==> config.mk <==
export PLATFORM = asap7
export DESIGN_NAME = v_issue_ctrl
export DESIGN_NICKNAME = d
export VERILOG_FILES = /design/src/rtl/v_issue_ctrl.sv
export SDC_FILE = /design/constraint.sdc
export NUM_CORES = 1
export LEC_CHECK = 0
export BUFFER_PORTS_ARGS = -buffer_cell BUFx4_ASAP7_75t_R
export CAP_MARGIN = 20
export CORE_MARGIN = 2
export CORE_UTILIZATION = 45
export CORNER = BC
export DETAILED_ROUTE_END_ITERATION = 10
export HOLD_SLACK_MARGIN = 10.0
export PLACE_DENSITY = 0.72
export SLEW_MARGIN = 20
export SYNTH_ARGS = -nofsm -noshare
export SYNTH_HDL_FRONTEND = slang
export SYNTH_SLANG_ARGS = --single-unit
export TNS_END_PERCENT = 5
==> constraint.sdc <==
# times in ps, capacitances in fF
create_clock -name clk -period 180 [get_ports clk]
set_input_delay 18 -clock clk [delete_from_list [all_inputs] [get_ports clk]]
set_output_delay 18 -clock clk [all_outputs]
set_load 10 [all_outputs]
==> src/rtl/v_issue_ctrl.sv <==
// In-order single-issue sequencer for the vector coprocessor: buffers instructions,
// starts one execution unit per head instruction, waits for completion, then writes back.
module v_issue_ctrl #(
  parameter int unsigned DEPTH    = 4,
  parameter int unsigned SLDU_LAT = 2,
  parameter int unsigned TIMEOUT  = 255
) (
  input  logic        clk,
  input  logic        nrst,
  input  logic        instr_valid,
  input  logic [31:0] instr,
  output logic        instr_ready,
  output logic [31:0] issue_instr,
  input  logic [2:0]  dec_unit,
  input  logic        dec_x_dest,
  output logic        start_lanes,
  output logic        start_red,
  output logic        start_sldu,
  output logic        start_lsu,
  input  logic        done_lanes,
  input  logic        done_red,
  input  logic        done_lsu,
  output logic        cfg_wr_en,
  output logic        v_reg_wr_en,
  output logic        x_reg_wr_en,
  output logic        busy,
  output logic        illegal,
  output logic        err_timeout
);

  localparam int unsigned PW = $clog2(DEPTH);
  localparam int unsigned CW = PW + 1;
  localparam int unsigned TW = $clog2(TIMEOUT + 1);
  localparam int unsigned SW = $clog2(SLDU_LAT + 1);

  localparam logic [2:0] U_CFG  = 3'd0;
  localparam logic [2:0] U_ALU  = 3'd1;
  localparam logic [2:0] U_MUL  = 3'd2;
  localparam logic [2:0] U_RED  = 3'd3;
  localparam logic [2:0] U_SLDU = 3'd4;
  localparam logic [2:0] U_LSU  = 3'd5;

  typedef enum logic [1:0] {
    S_IDLE,
    S_DISPATCH,
    S_WAIT,
    S_WB
  } state_e;

  state_e        state_q, state_d;
  logic [2:0]    unit_q, unit_d;
  logic          xdest_q, xdest_d;
  logic [PW-1:0] rd_ptr_q, rd_ptr_d;
  logic [PW-1:0] wr_ptr_q, wr_ptr_d;
  logic [CW-1:0] cnt_q, cnt_d;
  logic [TW-1:0] tmo_q, tmo_d;
  logic [SW-1:0] sld_q, sld_d;

  logic start_lanes_q, start_lanes_d;
  logic start_red_q, start_red_d;
  logic start_sldu_q, start_sldu_d;
  logic start_lsu_q, start_lsu_d;
  logic cfg_wr_en_q, cfg_wr_en_d;
  logic v_reg_wr_en_q, v_reg_wr_en_d;
  logic x_reg_wr_en_q, x_reg_wr_en_d;
  logic illegal_q, illegal_d;
  logic err_timeout_q, err_timeout_d;

  logic [31:0] mem_q [DEPTH];

  logic empty, full, push, pop, unit_done;

  assign empty = (cnt_q == '0);
  assign full  = (cnt_q == CW'(DEPTH));
  // Gated by nrst so the port reads 0 while reset is held, 1 as soon as it lifts.
  assign instr_ready = nrst && !full;
  assign push        = instr_valid && instr_ready;
  assign issue_instr = empty ? '0 : mem_q[rd_ptr_q];
  assign busy        = !empty || (state_q != S_IDLE);

  // NOTE: every variable gets a default at the top so no path leaves it unassigned (no latch).
  always_comb begin
    state_d       = state_q;
    unit_d        = unit_q;
    xdest_d       = xdest_q;
    tmo_d         = tmo_q;
    sld_d         = sld_q;
    err_timeout_d = err_timeout_q;
    start_lanes_d = 1'b0;
    start_red_d   = 1'b0;
    start_sldu_d  = 1'b0;
    start_lsu_d   = 1'b0;
    cfg_wr_en_d   = 1'b0;
    v_reg_wr_en_d = 1'b0;
    x_reg_wr_en_d = 1'b0;
    illegal_d     = 1'b0;
    pop           = 1'b0;
    unit_done     = 1'b0;

    case (state_q)
      S_IDLE: begin
        if (!empty) state_d = S_DISPATCH;
      end
      S_DISPATCH: begin
        unit_d  = dec_unit;
        xdest_d = dec_x_dest;
        tmo_d   = '0;
        state_d = S_WAIT;
        case (dec_unit)
          U_CFG: begin
            cfg_wr_en_d = 1'b1;
            pop         = 1'b1;
            state_d     = S_IDLE;
          end
          U_ALU, U_MUL: start_lanes_d = 1'b1;
          U_RED:        start_red_d   = 1'b1;
          U_SLDU: begin
            start_sldu_d = 1'b1;
            sld_d        = SW'(SLDU_LAT);
          end
          U_LSU:        start_lsu_d   = 1'b1;
          default: begin
            illegal_d = 1'b1;
            pop       = 1'b1;
            state_d   = S_IDLE;
          end
        endcase
      end
      S_WAIT: begin
        case (unit_q)
          U_ALU, U_MUL: unit_done = done_lanes;
          U_RED:        unit_done = done_red;
          U_LSU:        unit_done = done_lsu;
          U_SLDU: begin
            unit_done = (sld_q == SW'(1));
            if (sld_q != '0) sld_d = sld_q - SW'(1);
          end
          default:      unit_done = 1'b0;
        endcase
        if (unit_done) begin
          state_d = S_WB;
        end else if (tmo_q == TW'(TIMEOUT - 1)) begin
          // This cycle is the TIMEOUT-th wait: abandon the instruction without writeback.
          err_timeout_d = 1'b1;
          pop           = 1'b1;
          state_d       = S_IDLE;
        end else begin
          tmo_d = tmo_q + TW'(1);
        end
      end
      S_WB: begin
        if (xdest_q) x_reg_wr_en_d = 1'b1;
        else         v_reg_wr_en_d = 1'b1;
        pop     = 1'b1;
        state_d = S_IDLE;
      end
      default: state_d = S_IDLE;
    endcase

    rd_ptr_d = pop  ? rd_ptr_q + PW'(1) : rd_ptr_q;
    wr_ptr_d = push ? wr_ptr_q + PW'(1) : wr_ptr_q;
    case ({push, pop})
      2'b10:   cnt_d = cnt_q + CW'(1);
      2'b01:   cnt_d = cnt_q - CW'(1);
      default: cnt_d = cnt_q;
    endcase
  end

  // NOTE: sequential state uses non-blocking assignments so all flops update together.
  always_ff @(posedge clk or negedge nrst) begin
    if (!nrst) begin
      state_q       <= S_IDLE;
      unit_q        <= '0;
      xdest_q       <= 1'b0;
      rd_ptr_q      <= '0;
      wr_ptr_q      <= '0;
      cnt_q         <= '0;
      tmo_q         <= '0;
      sld_q         <= '0;
      start_lanes_q <= 1'b0;
      start_red_q   <= 1'b0;
      start_sldu_q  <= 1'b0;
      start_lsu_q   <= 1'b0;
      cfg_wr_en_q   <= 1'b0;
      v_reg_wr_en_q <= 1'b0;
      x_reg_wr_en_q <= 1'b0;
      illegal_q     <= 1'b0;
      err_timeout_q <= 1'b0;
    end else begin
      state_q       <= state_d;
      unit_q        <= unit_d;
      xdest_q       <= xdest_d;
      rd_ptr_q      <= rd_ptr_d;
      wr_ptr_q      <= wr_ptr_d;
      cnt_q         <= cnt_d;
      tmo_q         <= tmo_d;
      sld_q         <= sld_d;
      start_lanes_q <= start_lanes_d;
      start_red_q   <= start_red_d;
      start_sldu_q  <= start_sldu_d;
      start_lsu_q   <= start_lsu_d;
      cfg_wr_en_q   <= cfg_wr_en_d;
      v_reg_wr_en_q <= v_reg_wr_en_d;
      x_reg_wr_en_q <= x_reg_wr_en_d;
      illegal_q     <= illegal_d;
      err_timeout_q <= err_timeout_d;
    end
  end

  // NOTE: FIFO storage has no reset; entries are only visible through count, which is reset.
  always_ff @(posedge clk) begin
    if (push) mem_q[wr_ptr_q] <= instr;
  end

  assign start_lanes = start_lanes_q;
  assign start_red   = start_red_q;
  assign start_sldu  = start_sldu_q;
  assign start_lsu   = start_lsu_q;
  assign cfg_wr_en   = cfg_wr_en_q;
  assign v_reg_wr_en = v_reg_wr_en_q;
  assign x_reg_wr_en = x_reg_wr_en_q;
  assign illegal     = illegal_q;
  assign err_timeout = err_timeout_q;

endmodule

After elaboration in Yosys (flattened, before gate mapping). Memories as Yosys holds them, arrays and structs flattened. Cells that the tools add are included.

Flip-flop bits (word level): 32. Latch bits: 0. Memory bits (writable): 128. Memory bits (read-only): 0. Output and inout bits: 43. Logic and storage cells: 108. Memories: 1.

$add $sub $neg: 6. Multipliers: 0. Divide/modulo/power cells: 0. Order comparisons: 0. Equality and inequality tests: 25. Shifts and indexed selects: 0. Multiplexer cells: 38. Bitwise gates (word level): 1. Reductions and logical operators: 20.

Memories: mem_q (depth 4, width 32, rd ports 1, clocked after memory_dff 0, wr ports 1, line 69) `logic [31:0] mem_q [DEPTH];`.

Operators by type and width (count): 2-to-1 mux 32 bit (1); 2-to-1 mux 1 bit (22); 2-to-1 mux 8 bit (2); case mux 8 bit (2 select lines) (1); equality test 3 bit, second input constant (5); 2-to-1 mux 2 bit (7); equality test 3 x 2 -> 1 bit, second input constant (4); inequality test 2 bit, second input constant (5); adder 8 x 1 -> 8 bit, second input constant (1); equality test 8 bit, second input constant (1); case mux 2 bit (4 select lines) (1); nonzero test 2 bit (4); equality test 2 x 1 -> 1 bit, second input constant (3); equality test 2 bit, second input constant (3); equality test 3 x 1 -> 1 bit, second input constant (2); logical NOT 3 bit (2); case mux 3 bit (2 select lines) (1); AND reduction 3 bit (2); OR reduction 6 bit (1); OR reduction 5 bit (1); adder 2 x 1 -> 2 bit, second input constant (2); case mux 1 bit (4 select lines) (1); case mux 2 bit (2 select lines) (1); AND reduction 4 bit (1); 13 further kinds (16).

Longest topological paths before layout. Gate-level depths: netlist of the first run.

Word-level depth: 8. Mapped depth: 8. Depth with buffers taken out: 6.

Worst setup path after synthesis of the first run. OpenSTA, ideal clock, no wires.

Path kind: reg2reg. Start: register cnt_q[0]. End: memory mem_q[3][22]. Library setup time: 15.0 ps. Arrival: 201.8 ps. Required time: 165.0 ps. Path slack: -36.8 ps. Stages on the path, launching flop included: 8. Clock period less this slack: 216.8 ps. Path through: DFFASRHQNx1 > NAND2x2 > OA21x2 > AND2x4 > AND3x1 > BUFx6f > BUFx3 > AO21x2.

Cells in the longest elaborated chain, start to end: 6.

RTL lines: from (decl) (line 55) `logic [CW-1:0] cnt_q, cnt_d;`; from (signal assigned) (line 195) `cnt_q <= cnt_d;`; equality test 3 bit (line 74) `assign full = (cnt_q == CW'(DEPTH));`; logical NOT 1 bit (line 76) `assign instr_ready = nrst && !full;`; logical AND 1 bit (line 76); via instr_ready (line 12) `output logic instr_ready,`; logical AND 1 bit (line 77) `assign push = instr_valid && instr_ready;`; 2-to-1 mux 1 bit (line 212) `if (push) mem_q[wr_ptr_q] <= instr;`; 2-to-1 mux 1 bit (not written as such) (line 212); to (decl) (line 69).

The timed path passes the listed nets, and every way through them passes these cells.

Worst setup path after layout of the first run.
Start: register rd_ptr_q[0]. End: output port issue_instr[15].

Cells in the longest elaborated chain, start to end: 2.

RTL lines: from (decl) (line 53) `logic [PW-1:0] rd_ptr_q, rd_ptr_d;`; from (signal assigned) (line 193) `rd_ptr_q <= rd_ptr_d;`; memory (4 x 32 bit); 2-to-1 mux 32 bit (line 78) `assign issue_instr = empty ? '0 : mem_q[rd_ptr_q];`; to (decl) (line 13) `output logic [31:0] issue_instr,`.

No other way between the ends.

==> metrics.md, run 1 <==
| Metric | Value |
|---|---|
| Status | finished with violations |
| Failing checks | negative setup slack |
| Layout net count | 1158 |
| First-pass GRT wire length | 3486 microns |
| Congestion Overflow GR | 0 |
| Final setup violation count | 174 |
| # IOs | 85 |
| Avg Inst Size Synth | 0.1323 sq um |
| RSZ-0062 raised after global routing | yes |
| Endpoints failing hold | 0 |
| Post-synth top area share | 33.50% |
| Max frequency | 4.024 GHz |
| R2r setup slk | -28 ps |
| Cell Area, Synth | 111.4 sq um |
| Routed vias/inst | 6.271 |
| TritonCTS Buffers | 17 |
| Worst-path clk slew | 14 ps |
| Largest net degree at the start of global routing | 35 |
| M4 WL | 156 microns |
| Setup Skew | 4.478 ps |
| # diodes | 0 |
| Die ar. | 389.4 sq um |
| WL per Instance | 1.729 microns |
| HP Class | in -> reg |
| Number of global-route vias before repair | 7365 |
| Detailed-route via count | 7795 |
| CTS sink count | 160 |
| Final Total Pwr | 9711 uW |
| Final period util | 138.1% |
| Skew-Pair Late Insertion Delay | 64 ps |
| Starting Density | 46.23% |
| Syn-to-layout area delta | 28.49% |
| Die Y | 19.73 microns |
| Root Driver | BUFx4 |
| Register area share after synthesis | 44.39% |
| CTS tree | done |
| Die X-Extent | 19.73 microns |
| DP HPWL | 1441 microns |
| Routed Antenna Nets | 0 |
| Post-synth cell types | 37 |
| Hold Path Stages | 5 |
| Max clock buf depth | 2 |
| Critical path type | reg -> out |
| Slew headroom | 81.97% |
| FP Rows | 57 |
| Worst Path Arrival | 231 ps |
| Final Cell Area | 143.1 sq um |
| Slew @ Worst Pin | 57.69 ps |
| Placeable Area | 241.0 sq um |
| LEAKAGE | 0.08767 uW |
| Iteration-0 DRC Markers | 198 |
| Critical path launch point | rd_ptr_q[0]$_DFFE_PN0P_ |
| VDD IR max | 27.75 mV |
| #FFs+latches synth | 160 |
| First-pass detailed-route iteration total | 4 |
| Pwr per Cell Area | 67840 nW/um^2 |
| HP Start | instr[28] |
| R2R cell count | 6 |
| WL M3 | 1053 microns |
| Placer's final routability congestion estimate | 0.5337 |
| R2R Path Start | unit_q[2]$_DFFE_PN0P_ |
| Fin crit period | 248.5 ps |
| Synth top area cells | DFFHQNx1 (34%), DFFASRHQNx1 (11%), NOR2x1 (11%) |
| Post-Route WL | 2149 microns |
| Share of cells above drive strength 1 | 42.43% |
| GRT Total Usage | 6.766% |
| Post-route DRC | 0 |
| Worst Hold Path EP | mem_q[2][28]$_DFFE_PP_ |
| CP Capture Type | primary output |
| CTS H-Tree Depth | 4 |
| Largest area contributor in the netlist | DFFHQNx1 |
| Crit-path max FO | 17 |
| Placed inst area | 126.9 sq um |
| Port Buffer Count | 84 |
| Critical Path Start Type | flop |
| Pins Over Slew Limit | 0 |
| Syn. warnings | 1 |
| RR Endpoint | cnt_q[2]$_DFFE_PN0P_ |
| MaxCap Viol Count | 0 |
| Syn Inst Count | 842 |
| Worst Slack Setup Final | -68.53 ps |
| M2 WL | 864 microns |
| CP Data Required Time | 162 ps |
==> flip-flops by register name, indices dropped and copies added, names as in the netlist <==
| name | flops |
|---|---|
| v_reg_wr_en | 1 |
| start_lsu | 1 |
| cfg_wr_en | 1 |
| wr_ptr_q | 2 |
| state_q | 2 |
| unit_q | 3 |
| start_lanes | 1 |
| mem_q | 128 |
| start_sldu | 1 |
| cnt_q | 3 |
| x_reg_wr_en | 1 |
| err_timeout | 1 |
| tmo_q | 8 |
| illegal | 1 |
| start_red | 1 |
| rd_ptr_q | 2 |
| xdest_q | 1 |
| sld_q | 2 |
==> cell type report <==
cell class / count / area (sq um)
Clock buffer: 25 / 5.468
Clock inverter: 7 / 0.8602
Fill cell: 1245 / 97.86
Inverter: 98 / 4.301
Multi-Input combinational cell: 530 / 52.09
Sequential cell: 160 / 49.46
Tap cell: 114 / 3.324
Tie cell: 32 / 1.400
Timing Repair Buffer: 277 / 26.24
==> layer usage <==
| metal | GRT usage (%) | vias to the layer above | part of all wire [%] |
|---|---|---|---|
| M2 | 15.07 | 4166 | 40 |
| M1 | - | 3271 | - |
| M6 | 0 | 0 | 0 |
| M3 | 13.81 | 292 | 49 |
| M7 | 0 | - | 0 |
| M5 | 1.981 | 0 | 3.4 |
| M4 | 2.028 | 66 | 7.3 |
==> report_power, final <==
| part | switching (uW) | internal, uW |
|---|---|---|
| Clock | 556 | 883 |
| Combinational | 2660 | 2620 |
| Sequential | 527 | 2460 |
==> cell usage after synthesis <==
master	instances
AND2x2	13
AND2x4	2
AND3x1	10
AND3x2	1
AND4x1	6
AND5x1	1
AO211x2	1
AO21x1	116
AO21x2	22
AO221x1	1
AO32x1	1
AOI21x1	2
AOI22x1	1
BUFx12f	11
BUFx2	24
BUFx3	14
BUFx6f	4
DFFASRHQNx1	32
DFFHQNx1	128
INVx1	97
INVx2	1
NAND2x1	70
NAND2x2	2
NAND3x1	1
NOR2x1	135
OA211x2	68
OA21x2	40
OAI21x1	5
OR2x2	5
OR3x1	9
OR4x1	7
OR4x2	1
TIEHIx1	1
XNOR2x1	4
XNOR2x2	1
XOR2x1	4
XOR2x2	1
==> placed cells by master (no fill, tap or decap), types with 2 or more instances in the layout <==
cell,Yosys,routed
INVx1,97,97
AND3x1,10,6
BUFx12,0,2
DFFHQNx1,128,128
OR2x2,5,5
BUFx10,0,16
AND3x4,0,4
NOR2x1,135,128
AND4x1,6,6
NAND2x1,70,69
NAND2x2,2,3
BUFx6f,4,33
AO21x1,116,116
INVx3,0,3
AND2x4,2,2
OAI21x1,5,5
AO21x2,22,22
BUFx4,0,73
XOR2x1,4,4
BUFx4f,0,4
TIEHIx1,1,32
AND2x2,13,13
OA21x2,40,40
BUFx12f,11,2
BUFx3,14,50
NOR2x2,0,7
INVx6,0,2
AOI21x1,2,2
OR4x1,7,7
BUFx24,0,4
BUFx2,24,118
DFFASRHQNx1,32,32
OR3x1,9,9
OA211x2,68,68
XNOR2x1,4,4
==> logic make-up after synthesis <==
group	synth area share (%)
simple gates	21.16
compound gates	23.22
flops	44.39
buf+inv	9.645
xor+xnor	1.544
other cells	0.03926
==> metrics by stage <==
| stage | hold WS [ps] | setup TNS, ps | util, % | cells | worst slack, ps |
|---|---|---|---|---|---|
| 6_report | 12.53 | -3474 | 59.39 | 1243 | -68.53 |
| 4_1_cts | 10.86 | -3072 | 59.32 | 1243 | -68.75 |
| 2_1_floorplan | 1.097 | -3528 | - | 873 | -27.27 |
| 3_5_place_dp | 38.49 | -1026 | 52.64 | 1091 | -21.40 |
| 3_3_place_gp | 37.21 | -821.8 | 52.64 | 1091 | -19.55 |
| 5_1_grt | 10.54 | -4236 | 59.39 | 1243 | -77.05 |
==> worst max path at each step <==
stage / cells after the start / to
2_1_floorplan: 7 / mem_q[1][10]$_DFFE_PP_
3_3_place_gp: 6 / cnt_q[2]$_DFFE_PN0P_
3_5_place_dp: 6 / cnt_q[2]$_DFFE_PN0P_
4_1_cts: 6 / issue_instr[6]
5_1_grt: 6 / issue_instr[6]
6_report: 6 / issue_instr[15]
==> repair_timing <==
action                                 CTS  global route
hold buffers                           118             0
gates resized for setup                 27             5
setup endpoints to repair              160           177
cloned                                   0             0
setup buffers                            2             0
endpoints found under the hold margin  173             0
pin swaps                               18             6
==> critical path: stages (launching register included) <==
cell and delay, ps:
DFFASRHQNx1 45, BUFx6f 20, BUFx6f 21, NAND2x1 7, OA211x2 25, OA21x2 18, BUFx4 25
No activity file was read; power rests on OpenSTA's default activity.
==> run 2: changes to the inputs <==
==> constraint.sdc (replaced) <==
# times in ps, capacitances in fF
create_clock -name clk -period 180 [get_ports clk]
set_input_delay 0 -clock clk [delete_from_list [all_inputs] [get_ports clk]]
set_output_delay 0 -clock clk [all_outputs]
set_load 10 [all_outputs]
==> run 2 against run 1 <==
- the run still ends with negative setup slack unresolved
- clock skew is essentially flat
- first-iteration DRC count is 4.5% higher
- count of clock-buffer cells in the layout stayed put
- utilization is 2.7 points higher
- clock power is essentially flat
- fmax grew 8.6%
- sequential power barely moved
- non-clock buffer count is 79 higher
- via count grew 5.7%
- final area is 4.5% higher
- worst setup slack better by 20 ps
- hold slack improved by 2.6 ps
- critical path type unchanged
==> metrics.md, run 2 (synthesized netlist as in run 1, its figures left out) <==
| Metric | Value |
|---|---|
| Status | finished with violations (unchanged) |
| Failing checks | negative setup slack (unchanged) |
| CP max stage delay | 44 ps (was 45 ps) |
| Setup TNS | -2594 ps (was -3474 ps) |
| Crit-path max FO | 8 (was 17) |
| WL per Instance | 1.706 microns (was 1.729 microns) |
| Setup Skew | 4.455 ps (was 4.478 ps) |
| Post-route DRC | 0 (unchanged) |
| Pins Over Slew Limit | 0 (unchanged) |
| Fin crit period | 228.9 ps (was 248.5 ps) |
| First-pass detailed-route iteration total | 4 (unchanged) |
| Root Driver | BUFx4 (unchanged) |
| Post-Route WL | 2254 microns (was 2149 microns) |
| WL M3 | 1118 microns (was 1053 microns) |
| Top sig layer | M5 (unchanged) |
| # IOs | 85 (unchanged) |
| Pwr per Cell Area | 66570 nW/um^2 (was 67840 nW/um^2) |
| Critical path launch point | cnt_q[0]$_DFFE_PN0P_ (was rd_ptr_q[0]$_DFFE_PN0P_) |
| Largest Register | mem_q (unchanged) |
| FP Rows | 57 (unchanged) |
| CTS H-Tree Depth | 4 (unchanged) |
| MaxCap Viol Count | 0 (unchanged) |
| Die X-Extent | 19.73 microns (unchanged) |
| Detailed-route via count | 8236 (was 7795) |
| Skew-Pair Late Insertion Delay | 63 ps (was 64 ps) |
| VDD IR max | 31.46 mV (was 27.75 mV) |
| DP Worst Slack | -21.63 ps (was -21.40 ps) |
| Largest net degree at the start of global routing | 35 (unchanged) |
| Slew @ Worst Pin | 60.46 ps (was 57.69 ps) |
| Slew headroom | 81.11% (was 81.97%) |
| Die Y | 19.73 microns (unchanged) |
| Biggest regs | mem_q (128), tmo_q (8) (unchanged) |
| DP HPWL | 1468 microns (was 1441 microns) |
| Iteration-0 DRC Markers | 207 (was 198) |
| Syn-to-layout area delta | 34.29% (was 28.49%) |
| Internal power | 6176 uW (was 5967 uW) |
| CTS sink count | 160 (unchanged) |
| M2 WL | 901 microns (was 864 microns) |
| CP Data Required Time | 180 ps (was 162 ps) |
| Port Buffer Count | 84 (unchanged) |
| # diodes | 0 (unchanged) |
| P_sw | 3783 uW (was 3744 uW) |
| Worst-path clk slew | 12 ps (was 14 ps) |
| Placeable Area | 241.0 sq um (unchanged) |
| Critical Path Start Type | flop (unchanged) |
| Most common cell after layout, fill and taps aside | BUFx2 |
| First-pass GRT wire length | 3663 microns (was 3486 microns) |
| TritonCTS Buffers | 17 (unchanged) |
| Die ar. | 389.4 sq um (unchanged) |
| Worst Path Arrival | 229 ps (was 231 ps) |
| Max reg flops | 128 (unchanged) |
| Share of cells above drive strength 1 | 45.98% (was 42.43%) |
| Layout net count | 1237 (was 1158) |
| Placer's final routability congestion estimate | 0.5460 (was 0.5337) |
| Number of global-route vias before repair | 7789 (was 7365) |
| Starting Density | 46.23% (unchanged) |
| Slowest library cell on the worst path | DFFASRHQNx1 (unchanged) |
| Final period util | 127.2% (was 138.1%) |
| Congestion Overflow GR | 0 (unchanged) |
| RSZ-0062 raised after global routing | yes (unchanged) |
| Crit-path cells | BUFx3 > AND2x4 > BUFx6f > NAND2x2 > BUFx6f > OA21x2 > BUFx6f (was BUFx6f > BUFx6f > NAND2x1 > OA211x2 > OA21x2 > BUFx4) |
| HP Class | in -> async (was in -> reg) |
| M4 WL | 161 microns (was 156 microns) |
| Sw frac | 37.99% (was 38.55%) |
| Clock share of power | 14.1% (was 14.8%) |
| Sequential fraction of design power | 29.9% (was 30.8%) |
| Routed vias/inst | 6.235 (was 6.271) |
| Critical path type | reg -> out (unchanged) |
| Final setup violation count | 172 (was 174) |
| Endpoints failing hold | 0 (unchanged) |
| Most frequent cells in the layout | BUFx2 (196), NOR2x1 (129), DFFHQNx1 (128) (was NOR2x1 (128), DFFHQNx1 (128), BUFx2 (118)) |
| GRT Total Usage | 7.116% (was 6.766%) |
| R2R Path Start | unit_q[2]$_DFFE_PN0P_ (unchanged) |
| Placed inst area | 126.3 sq um (was 126.9 sq um) |
| CTS tree | done (unchanged) |
| Max frequency | 4.369 GHz (was 4.024 GHz) |
| Max clock buf depth | 2 (unchanged) |
| CP Capture Type | primary output (unchanged) |
| Placed cells | 1091 (unchanged) |
| Combinational Power Share | 56.0% (was 54.4%) |
| LEAKAGE | 0.09281 uW (was 0.08767 uW) |
| Most common cell on crit path | BUFx6f (unchanged) |
| Routed Antenna Nets | 0 (unchanged) |
| Final Util | 62.08% (was 59.39%) |
| Final Cell Area | 149.6 sq um (was 143.1 sq um) |
| Worst Slack Setup Final | -48.88 ps (was -68.53 ps) |
| Fin cells | 1321 (was 1243) |
[run 2: metal layers]
layer  global-route usage [%]  up-vias
M7                          0        -
M6                          0        0
M5                      2.073        0
M4                      1.938       72
M3                      14.77      322
M2                      15.76     4411
M1                          -     3431
[run 2: critical path: cells and delay by family (launching register included)]
family	cells	cell delay [ps]
simple gates	2	31
flops	1	44
compound gates	1	19
buf+inv	4	65
[run 2: final cells by class]
type / instances / area, sq um
sequential: 160 / 49.46
clock buffer: 25 / 5.526
fill: 1210 / 91.40
tap: 114 / 3.324
tie: 32 / 1.400
multi-input combinational: 530 / 52.09
inverter: 98 / 4.301
clock inverter: 6 / 0.4374
timing repair buffer: 356 / 33.07
[run 2: final timing paths]
path,to,slack [ps],cells after the start
worst max-delay path,issue_instr[11],-49,7
worst min-delay path,cnt_q[0]$_DFFE_PN0P_,15,7
worst max register to register,tmo_q[2]$_DFFE_PN0P_,-24,6
worst min register to register,err_timeout$_DFFE_PN0P_,38,1
max in group asynchronous,v_reg_wr_en$_DFF_PN0_,136,7
min in group clk,xdest_q$_DFFE_PN0P_,16,7
[run 2: what timing repair did]
action	CTS	global route
cloned	2	0
setup buffers	1	2
gates resized for setup	91	6
pin swaps	17	3
hold buffers	194	0
setup endpoints to repair	171	176
hold endpoints to repair	181	0
[run 2: stage by stage]
stage	power (uW)	hold WS [ps]
5_1_grt	10260	12.93
6_report	9959	15.13
3_3_place_gp	8091	9.949
3_5_place_dp	8114	9.970
4_1_cts	9990	12.41
2_1_floorplan	7096	-16.90
[run 2: power groups by stage]
stage               sequential (uW)  combinational, uW  clock [uW]
floorplan                      3000               4100           0
global placement               3020               5070           0
detailed placement             3020               5090           0
CTS                            2990               5580        1420
global route                   3020               5790        1460
finish                         2980               5580        1410
